`src/rtl/conv_pkg.sv`:
```
// Shared types and helpers for the streaming KxK convolution engine.
package conv_pkg;

  typedef enum logic [1:0] {StIdle, StRun, StDrain} state_e;

  // Signed accumulator width: full product plus growth for K*K terms.
  function automatic int unsigned acc_width(input int unsigned n, input int unsigned k);
    return 2 * n + 1 + $clog2(k * k);
  endfunction

  // Flat index of coefficient / window tap (r,c).
  function automatic int unsigned coef_idx(input int unsigned r, input int unsigned c,
                                           input int unsigned k);
    return r * k + c;
  endfunction

  // Arithmetic shift then clamp into the unsigned n-bit range.
  function automatic logic [63:0] shift_clamp(input logic signed [63:0] acc,
                                              input int unsigned sh, input int unsigned n);
    logic signed [63:0] s;
    logic signed [63:0] hi;
    s  = acc >>> sh;
    hi = (64'sd1 <<< n) - 64'sd1;
    if (s < 64'sd0) return '0;
    else if (s > hi) return hi;
    else return s;
  endfunction

endpackage

```
`src/rtl/conv_mac_tree.sv`:
```
// Combinational KxK signed multiply-accumulate over a flat window and kernel.
module conv_mac_tree
  import conv_pkg::*;
#(
  parameter int unsigned N    = 8,
  parameter int unsigned K    = 3,
  parameter int unsigned ACCW = 21
) (
  input  logic [N*K*K-1:0]       window_i,
  input  logic [N*K*K-1:0]       kernel_i,
  output logic signed [ACCW-1:0] acc_o
);

  logic signed [ACCW-1:0] kx;
  logic signed [ACCW-1:0] px;

  // Sum of products; coefficients sign-extended, pixels zero-extended.
  always_comb begin
    acc_o = '0;
    kx    = '0;
    px    = '0;
    for (int unsigned i = 0; i < K * K; i++) begin
      kx    = ACCW'(signed'(kernel_i[i*N +: N]));
      px    = ACCW'({1'b0, window_i[i*N +: N]});
      acc_o = acc_o + kx * px;
    end
  end

endmodule

```
`src/rtl/conv_stream_engine.sv`:
```
// Streaming KxK convolution: line-buffer shift chain, raster counters,
// frame FSM and a single-entry pending/output register pair.
module conv_stream_engine
  import conv_pkg::*;
#(
  parameter int unsigned N     = 8,
  parameter int unsigned K     = 3,
  parameter int unsigned W     = 16,
  parameter int unsigned H     = 16,
  parameter int unsigned SHIFT = 0
) (
  input  logic             clk,
  input  logic             rst,
  input  logic             kernel_load,
  input  logic [N*K*K-1:0] kernel,
  input  logic             s_valid,
  input  logic [N-1:0]     s_data,
  output logic             s_ready,
  output logic             m_valid,
  output logic [N-1:0]     m_data,
  input  logic             m_ready,
  output logic             m_last,
  output logic             busy
);

  localparam int unsigned ACCW  = acc_width(N, K);
  localparam int unsigned CHAIN = (K - 1) * W + K;
  localparam int unsigned CW    = $clog2(W);
  localparam int unsigned RW    = $clog2(H);

  state_e                 state_q, state_d;
  logic [CW-1:0]          col_q, col_d;
  logic [RW-1:0]          row_q, row_d;
  logic [CHAIN*N-1:0]     chain_q, chain_d;
  logic                   pend_q, pend_d;
  logic                   pend_last_q, pend_last_d;
  logic [N*K*K-1:0]       coef_q, coef_d;
  logic                   m_valid_q, m_valid_d;
  logic [N-1:0]           m_data_q, m_data_d;
  logic                   m_last_q, m_last_d;

  logic                   hs, out_ld, win_ok, last_px, clear;
  logic [N*K*K-1:0]       window;
  logic signed [ACCW-1:0] acc;
  logic [N-1:0]           res;

  assign hs      = s_valid & s_ready;
  assign out_ld  = !m_valid_q | m_ready;
  assign win_ok  = (col_q >= CW'(K - 1)) && (row_q >= RW'(K - 1));
  assign last_px = (col_q == CW'(W - 1)) && (row_q == RW'(H - 1));
  assign s_ready = (state_q != StDrain) & (!pend_q | out_ld);
  assign busy    = (state_q != StIdle);
  assign m_valid = m_valid_q;
  assign m_data  = m_data_q;
  assign m_last  = m_last_q;

  // Gather the KxK taps out of the chain; tap (r,c) sits at r*W+c from the oldest end.
  always_comb begin
    window = '0;
    for (int unsigned r = 0; r < K; r++) begin
      for (int unsigned c = 0; c < K; c++) begin
        window[coef_idx(r, c, K)*N +: N] = chain_q[(r*W+c)*N +: N];
      end
    end
  end

  conv_mac_tree #(
    .N    (N),
    .K    (K),
    .ACCW (ACCW)
  ) u_mac (
    .window_i (window),
    .kernel_i (coef_q),
    .acc_o    (acc)
  );

  assign res = N'(shift_clamp(64'(acc), SHIFT, N));

  // Frame FSM next state; the m_last handshake closes the frame.
  always_comb begin
    state_d = state_q;
    clear   = 1'b0;
    unique case (state_q)
      StIdle:  if (hs) state_d = StRun;
      StRun:   if (hs && last_px) state_d = StDrain;
      StDrain: begin
        if (m_valid_q && m_ready && m_last_q) begin
          state_d = StIdle;
          clear   = 1'b1;
        end
      end
      default: state_d = StIdle;
    endcase
  end

  // Chain, counters, pending flag, coefficients and output register next state.
  always_comb begin
    col_d       = col_q;
    row_d       = row_q;
    chain_d     = chain_q;
    pend_d      = pend_q;
    pend_last_d = pend_last_q;
    if (out_ld) begin
      pend_d      = 1'b0;
      pend_last_d = 1'b0;
    end
    if (hs) begin
      chain_d = {s_data, chain_q[CHAIN*N-1:N]};
      if (col_q == CW'(W - 1)) begin
        col_d = '0;
        row_d = (row_q == RW'(H - 1)) ? '0 : row_q + RW'(1);
      end else begin
        col_d = col_q + CW'(1);
      end
      pend_d      = win_ok;
      pend_last_d = win_ok & last_px;
    end
    if (clear) begin
      col_d       = '0;
      row_d       = '0;
      chain_d     = '0;
      pend_d      = 1'b0;
      pend_last_d = 1'b0;
    end
    coef_d    = (state_q == StIdle && kernel_load) ? kernel : coef_q;
    m_valid_d = out_ld ? pend_q : m_valid_q;
    m_data_d  = out_ld ? res : m_data_q;
    m_last_d  = out_ld ? (pend_q & pend_last_q) : m_last_q;
  end

  // State registers with asynchronous active-high reset.
  always_ff @(posedge clk or posedge rst) begin
    if (rst) begin
      state_q     <= StIdle;
      col_q       <= '0;
      row_q       <= '0;
      chain_q     <= '0;
      pend_q      <= 1'b0;
      pend_last_q <= 1'b0;
      coef_q      <= '0;
      m_valid_q   <= 1'b0;
      m_data_q    <= '0;
      m_last_q    <= 1'b0;
    end else begin
      state_q     <= state_d;
      col_q       <= col_d;
      row_q       <= row_d;
      chain_q     <= chain_d;
      pend_q      <= pend_d;
      pend_last_q <= pend_last_d;
      coef_q      <= coef_d;
      m_valid_q   <= m_valid_d;
      m_data_q    <= m_data_d;
      m_last_q    <= m_last_d;
    end
  end

endmodule
```
`config.mk`:
```
export PLATFORM = ihp-sg13g2
export DESIGN_NAME = conv_stream_engine
export DESIGN_NICKNAME = d
export VERILOG_FILES = /design/src/rtl/conv_pkg.sv /design/src/rtl/conv_mac_tree.sv /design/src/rtl/conv_stream_engine.sv
export SDC_FILE = /design/constraint.sdc
export NUM_CORES = 2
export LEC_CHECK = 0
export ABC_AREA = 1
export BUFFER_PORTS_ARGS = -buffer_cell sg13g2_buf_4
export CAP_MARGIN = 5
export CORE_MARGIN = 20
export CORE_UTILIZATION = 55
export CTS_CLUSTER_DIAMETER = 50
export DETAILED_ROUTE_END_ITERATION = 8
export PLACE_DENSITY = 0.72
export SLEW_MARGIN = 5
export SYNTH_ARGS = -nofsm -noshare
export SYNTH_HDL_FRONTEND = slang
export SYNTH_HIERARCHICAL = 1
export SYNTH_SLANG_ARGS = --single-unit
```
`constraint.sdc`:
```
create_clock -name clk -period 16.3 [get_ports clk]
set_input_delay 0.815 -clock clk [delete_from_list [all_inputs] [get_ports clk]]
set_output_delay 0.815 -clock clk [all_outputs]
set_load 0.01 [all_outputs]
```
Word-level counts from Yosys, hierarchy flattened
Index checks and enable logic that the tools add are counted.

cells by class
  equal/unequal tests = 8
  reduce and logical (&&, ||, !) cells = 15
  bitwise operators = 6
  $mul = 9
  divide/modulo/power cells = 0
  order comparisons = 4
  muxes and demuxes = 22
  add/sub/neg operators = 10
  shifts and indexed selects = 0

operators by type and width
  operator                                                                              number
  280-bit 2-to-1 mux                                                                    2
  8-bit by 9-bit multiplier with 17-bit output                                          9
  21-bit adder                                                                          7
  4-bit 2-to-1 mux                                                                      7
  21-bit by 17-bit adder with 21-bit output                                             1
  21-bit by 9-bit > comparator with 1-bit output (second input constant)                1
  21-bit by 1-bit < comparator with 1-bit output (second input constant)                1
  8-bit 2-to-1 mux                                                                      2
  4-bit by 1-bit adder with 4-bit output (second input constant)                        2
  4-bit equality test (second input constant)                                           2
  4-bit by 2-bit greater-or-equal comparator with 1-bit output (second input constant)  2
  2-bit != test (second input constant)                                                 4
  1-bit 2-to-1 mux                                                                      7
  1-bit logical AND                                                                     6
  2-bit 2-to-1 mux                                                                      3
  2-bit one-hot mux with 3 select lines                                                 1
  2-bit nonzero test                                                                    3
  1-bit bitwise AND                                                                     4
  3-bit AND reduction                                                                   1
  3-bit nonzero test                                                                    1
  2-bit by 1-bit equality test with 1-bit output (second input constant)                1
  2-bit equality test (second input constant)                                           1
  1-bit zero test                                                                       2
  2-bit zero test                                                                       1
  2 further kinds                                                                       3

word-level totals
  bits in registers = 374
  memory bits (writable) = 0
  logic and storage cells = 84
  bits in latches = 0
  bits in read-only memories = 0
  bits of input ports = 85
  output and inout port bits = 12
  memories = 0

Longest topological paths before layout
  word-level depth = 12
  gate-level depth with buffers = 81

By module
The synthesis kept the hierarchy.

modules (own cells, without submodules)
  module              cells each  area each (µm²)  sequential area each (µm²)  instances
  conv_mac_tree       4675        45213.8          0.0                         1
  conv_stream_engine  1355        27295.8          18321.8                     1

Least setup slack after synthesis
Ideal clock, no wire load.

  path kind = register to register
  from = register coef_q[15]
  to = register m_data_q[0] (netlist: m_data[0])
  stages on the path, launching flop included = 54
  arrival = 5.410 ns
  library setup time = 0.119 ns
  required time = 16.181 ns
  slack = 10.770 ns
  cells stage by stage = dfrbpq_1 buf_16 inv_16 nor2_2 xnor2_1 xnor2_1 xnor2_1 xor2_1 xnor2_1 xnor2_1 inv_1 nand2_2 nand3_1 buf_4 and2_1 buf_2 xnor2_1 xor2_1 (+18 left out) nand2_1 nand2b_2 o21ai_1 xnor2_1 nand3_1 nand2_2 nand2_2 nand2_1 nand3_1 nand2_2 nand3_1 nor2b_1 nor2_1 nand2_1 nor2_1 nand3b_1 nand2_1 nand2_1

on the way
  longest elaborated chain between the ends = 12
  elaborated cells on any way between the ends = 13
  those cells by class = 8 x add/sub; 1 x mul; 2 x order compare; 2 x mux

RTL lines
  element                                         RTL line                   RTL
  from (decl)                                     conv_stream_engine.sv:37   logic [N*K*K-1:0] coef_q, coef_d;
  from (signal assigned)                          conv_stream_engine.sv:151  coef_q <= coef_d;
  8-bit by 9-bit multiplier with 17-bit output *  conv_mac_tree.sv:25        acc_o = acc_o + kx * px;
  21-bit adder * (7 in a row)                     conv_mac_tree.sv:25
  21-bit by 17-bit adder with 21-bit output *     conv_mac_tree.sv:25
  via acc[17]                                     conv_stream_engine.sv:44   logic signed [ACCW-1:0] acc;
  21-bit by 9-bit > comparator with 1-bit output  conv_pkg.sv:25             else if (s > hi) return hi;
  8-bit 2-to-1 mux                                conv_pkg.sv:25
  8-bit 2-to-1 mux *                              conv_pkg.sv:24             if (s < 64'sd0) return '0;
  to (signal assigned)                            conv_stream_engine.sv:153  m_data_q <= m_data_d;
  to (decl)                                       conv_stream_engine.sv:39   logic [N-1:0] m_data_q, m_data_d;

Mark *: on every way through the listed nets, which the timed path passes. The rest lies on a longest branch.
A chain may end at the register's enable or synchronous reset.

Worst setup path after layout
  from = register chain_q[9]
  to = register m_data_q[0] (netlist: m_data[0])

on the way
  longest elaborated chain between the ends = 12
  elaborated cells on any way between the ends = 13
  those cells by class = 8 x add/sub; 1 x mul; 2 x order compare; 2 x mux

RTL lines
  element                                         RTL line                   RTL
  from (decl)                                     conv_stream_engine.sv:34   logic [CHAIN*N-1:0] chain_q, chain_d;
  from (signal assigned)                          conv_stream_engine.sv:148  chain_q <= chain_d;
  8-bit by 9-bit multiplier with 17-bit output *  conv_mac_tree.sv:25
  21-bit adder * (7 in a row)                     conv_mac_tree.sv:25
  21-bit by 17-bit adder with 21-bit output *     conv_mac_tree.sv:25
  via acc[19]                                     conv_stream_engine.sv:44
  21-bit by 9-bit > comparator with 1-bit output  conv_pkg.sv:25
  8-bit 2-to-1 mux                                conv_pkg.sv:25
  8-bit 2-to-1 mux *                              conv_pkg.sv:24

Marks and branches as above.

==> summary.txt <==
flops & latches, synth: 374
max-fanout violation count: 1
IO Pins: 97
first-pass GRT wire length: 222.8 mm
Hold Path Sink: chain_q[155]$_DFFE_PP0P_
failing checks: fanout limit
initial core utilization: 0.5564
DRC: 0
vias: 36,740
crit-path most repeated cell: xnor2_1
Max Slew Vio Count: 0
final WL: 142.4 mm
final core occ: 0.5932
placed cell areas: 72,970 um2
Std-Cell Rows: 95
Fmax: 145.7 MHz
r2r setup slk: 9.44 ns
CTS H-tree depth: 4
routed len/inst: 22.60 um
Worst EP arrival: 7.08 ns
mapped cell area: 72,510 um2
CTS Sinks: 374
CTS tree: done
Max Clock Skew: 0.01617 ns
Max stage delay cell, worst path: nor4_2
GRT busiest layer: Metal2
Setup WS pre-CTS: 9.523 ns
Metal4 Track Usage GR: 0.002818
CP startpoint: chain_q[9]$_DFFE_PP0P_
slowest stage delay, CP: 0.36 ns
drt first-iter violations: 1,614
hold slack: 0.2853 ns
Critical R2R Launch: chain_q[9]$_DFFE_PP0P_
Metal3 usage: 0.1881
vias in the first global route: 35,410
share of cells above drive strength 1: 0.06746
top post-synthesis cells by area: dfrbpq_1 (25%), xnor2_1 (12%), nand2_1 (12%)
Worst-path clk slew: 0.02 ns
cts bufs inserted: 77
top-count cell post-synth: nand2_1
VDD IR max: 1605 uV
core area: 130,300 um2
Metal2 Resource Use GR: 0.2669
Syn Area/Cell: 12.02 um2
Layout Nets: 6,349
Final Cycle Share: 0.4210
Netlist cell types: 38
clk buf depth: 3
Final min period: 6.862 ns
setup TNS: 0 ns
Post-CTS Resized: 0
largest net degree at the start of global routing: 17
Worst path top cell family by delay: XOR/XNOR gates
Hold Path Depth: 2
MaxCap Viol Count: 0
Synth warnings: 4
HPWL Detailed: 119.4 mm
Die Ht: 403.1 um
wire length on Metal4: 6.385 mm
GP Congestion: 0.5026
Die ar.: 162,500 um2
most instantiated cells after synthesis: nand2_1 (1,176), inv_1 (686), xnor2_1 (618), xor2_1 (470), nand3_1 (425)
Metal2 WL: 71.94 mm
area leader, netlist: dfrbpq_1
initial antenna violation count: 0
WP data required: 16.51 ns
DR vias/cell: 5.831
CP Class: flip-flop to flip-flop
gr usage total: 0.1126
setup slack after layout: 9.438 ns
Main synth FF type: dfrbpq_1
worst min-delay path class: flip-flop to flip-flop
Gate Count Post-Synth: 6,030
total grt overflow: 0
1st-pass router iterations: 5
post-route ant nets: 0
Worst Reg-to-Reg Cells: 49
setup violators final: 0
reg-to-reg endpoint: m_data[0]$_DFFE_PP0P_
CP startpoint kind: flip-flop
PortBufs: 96
Clock Tree Root: buf_16
Hold Vio Cnt, Final: 0
Synth top area share: 0.2527
worst-path fanout max: 8
hold path start: chain_q[163]$_DFFE_PP0P_
Worst-Skew Late Latency: 0.34 ns
Worst-Margin Slew: 0.4377 ns
Die Wd: 403.1 um
Seq/Total Area, Yosys: 0.2527
status: complete, but fails checks
post-CTS setup buffers: 0
# hold bufs at CTS: 0
pwr dens: 30.93 nW/um2
Metal3 routed WL: 64.02 mm
Slew HR: 0.8254
RSZ-0062 raised after global routing: false
leak pwr: 3706 nW
diodes inserted: 0
CP Capture Type: flip-flop
Post-Syn Nets: 6,115
post-route cell area: 77,300 um2
tap cell count: 0
Worst Path Buf+Inv: 2
area grow syn2layout: 6.608%
[per-layer routing]
metal,part of all wire,vias to the layer above
Metal1,-,19570
Metal2,0.51,16310
Metal3,0.45,851
Metal4,0.045,7
Metal5,0.00011,-
[area by class of cell]
cell class              instances  area [um2]
fillers                      7260       53010
multi-input cells            4670       46870
flip-flops and latches        374       18320
clock buffers                  96        4202
inverters                     711        3957
repair buffers                430        3818
clock inverters                19       130.6
[worst min-delay path, stage by stage, from the launching register on]
cell and delay, ns:
dfrbpq_1 0.17, nand2_1 0.04, o21ai_1 0.04
[kinds of logic (layout without fill, tap and decap cells)]
kind of cell | Yosys count | count (layout) | synth area share
and+or+nand+nor | 2692 | 2692 | 0.3044
xor gates and xnor gates | 1088 | 1088 | 0.2178
buffers and inverters | 986 | 1256 | 0.1009
AOI/OAI and AO/OA | 818 | 818 | 0.1062
DFF | 374 | 374 | 0.2527
muxes | 72 | 72 | 0.01802
[through the flow]
stage / instances / power [mW]
after global placement: 6185 / 1.226
after CTS: 6300 / 2.394
after detailed placement: 6185 / 1.227
final: 6300 / 2.391
after global routing: 6300 / 2.435
after floorplan: 6030 / 1.231
[registers in the layout, summed over array words and instances (netlist names)]
signal       flops
chain_q        280
coef_q          72
col_q            4
m_data           8
m_last           1
m_valid          1
pend_last_q      1
pend_q           1
row_q            4
state_q          2
[worst max-delay path by stage]
stage	cells after the start	slack, ns	to
3_3_place_gp	50	9.84	m_data[4]$_DFFE_PP0P_
4_1_cts	49	9.50	m_data[0]$_DFFE_PP0P_
5_1_grt	50	8.74	m_data[0]$_DFFE_PP0P_
2_1_floorplan	1	8.98	chain_q[0]$_DFFE_PP0P_
6_report	49	9.44	m_data[0]$_DFFE_PP0P_
3_5_place_dp	49	9.52	m_data[0]$_DFFE_PP0P_
[report_power, final]
part	switching (mW)	internal (mW)	total, mW
logic	0.0153	0.0114	0.0274
registers	0	1.19	1.19
clock network	0.343	0.828	1.17
[cells in the final DEF, fill, tap and decap left out]
cell type | synthesis | routed
a21o_1 | 49 | 49
o21ai_1 | 384 | 384
and4_1 | 1 | 1
nand4_1 | 4 | 4
xor2_1 | 470 | 470
a221oi_1 | 1 | 1
xnor2_1 | 618 | 618
nor3_1 | 46 | 46
nor2b_1 | 174 | 174
inv_1 | 686 | 692
nor3_2 | 1 | 1
or2_1 | 14 | 14
buf_8 | 54 | 7
dfrbpq_1 | 374 | 374
nand2b_1 | 133 | 133
nor2b_2 | 2 | 2
nor4_1 | 2 | 2
and2_1 | 79 | 79
inv_16 | 1 | 1
nor4_2 | 1 | 1
a21oi_2 | 9 | 9
nand2_2 | 156 | 156
buf_16 | 5 | 89
mux2_1 | 72 | 72
inv_2 | 20 | 32
nor2_2 | 14 | 14
nand3b_1 | 32 | 32
nand2_1 | 1176 | 1176
buf_1 | 110 | 334
a21oi_1 | 347 | 347
nor2_1 | 418 | 418
nand2b_2 | 12 | 12
nand3_1 | 425 | 425
inv_4 | 4 | 5
and3_1 | 2 | 2
a22oi_1 | 28 | 28
buf_4 | 18 | 96
Power figures use the tool's default switching activity.
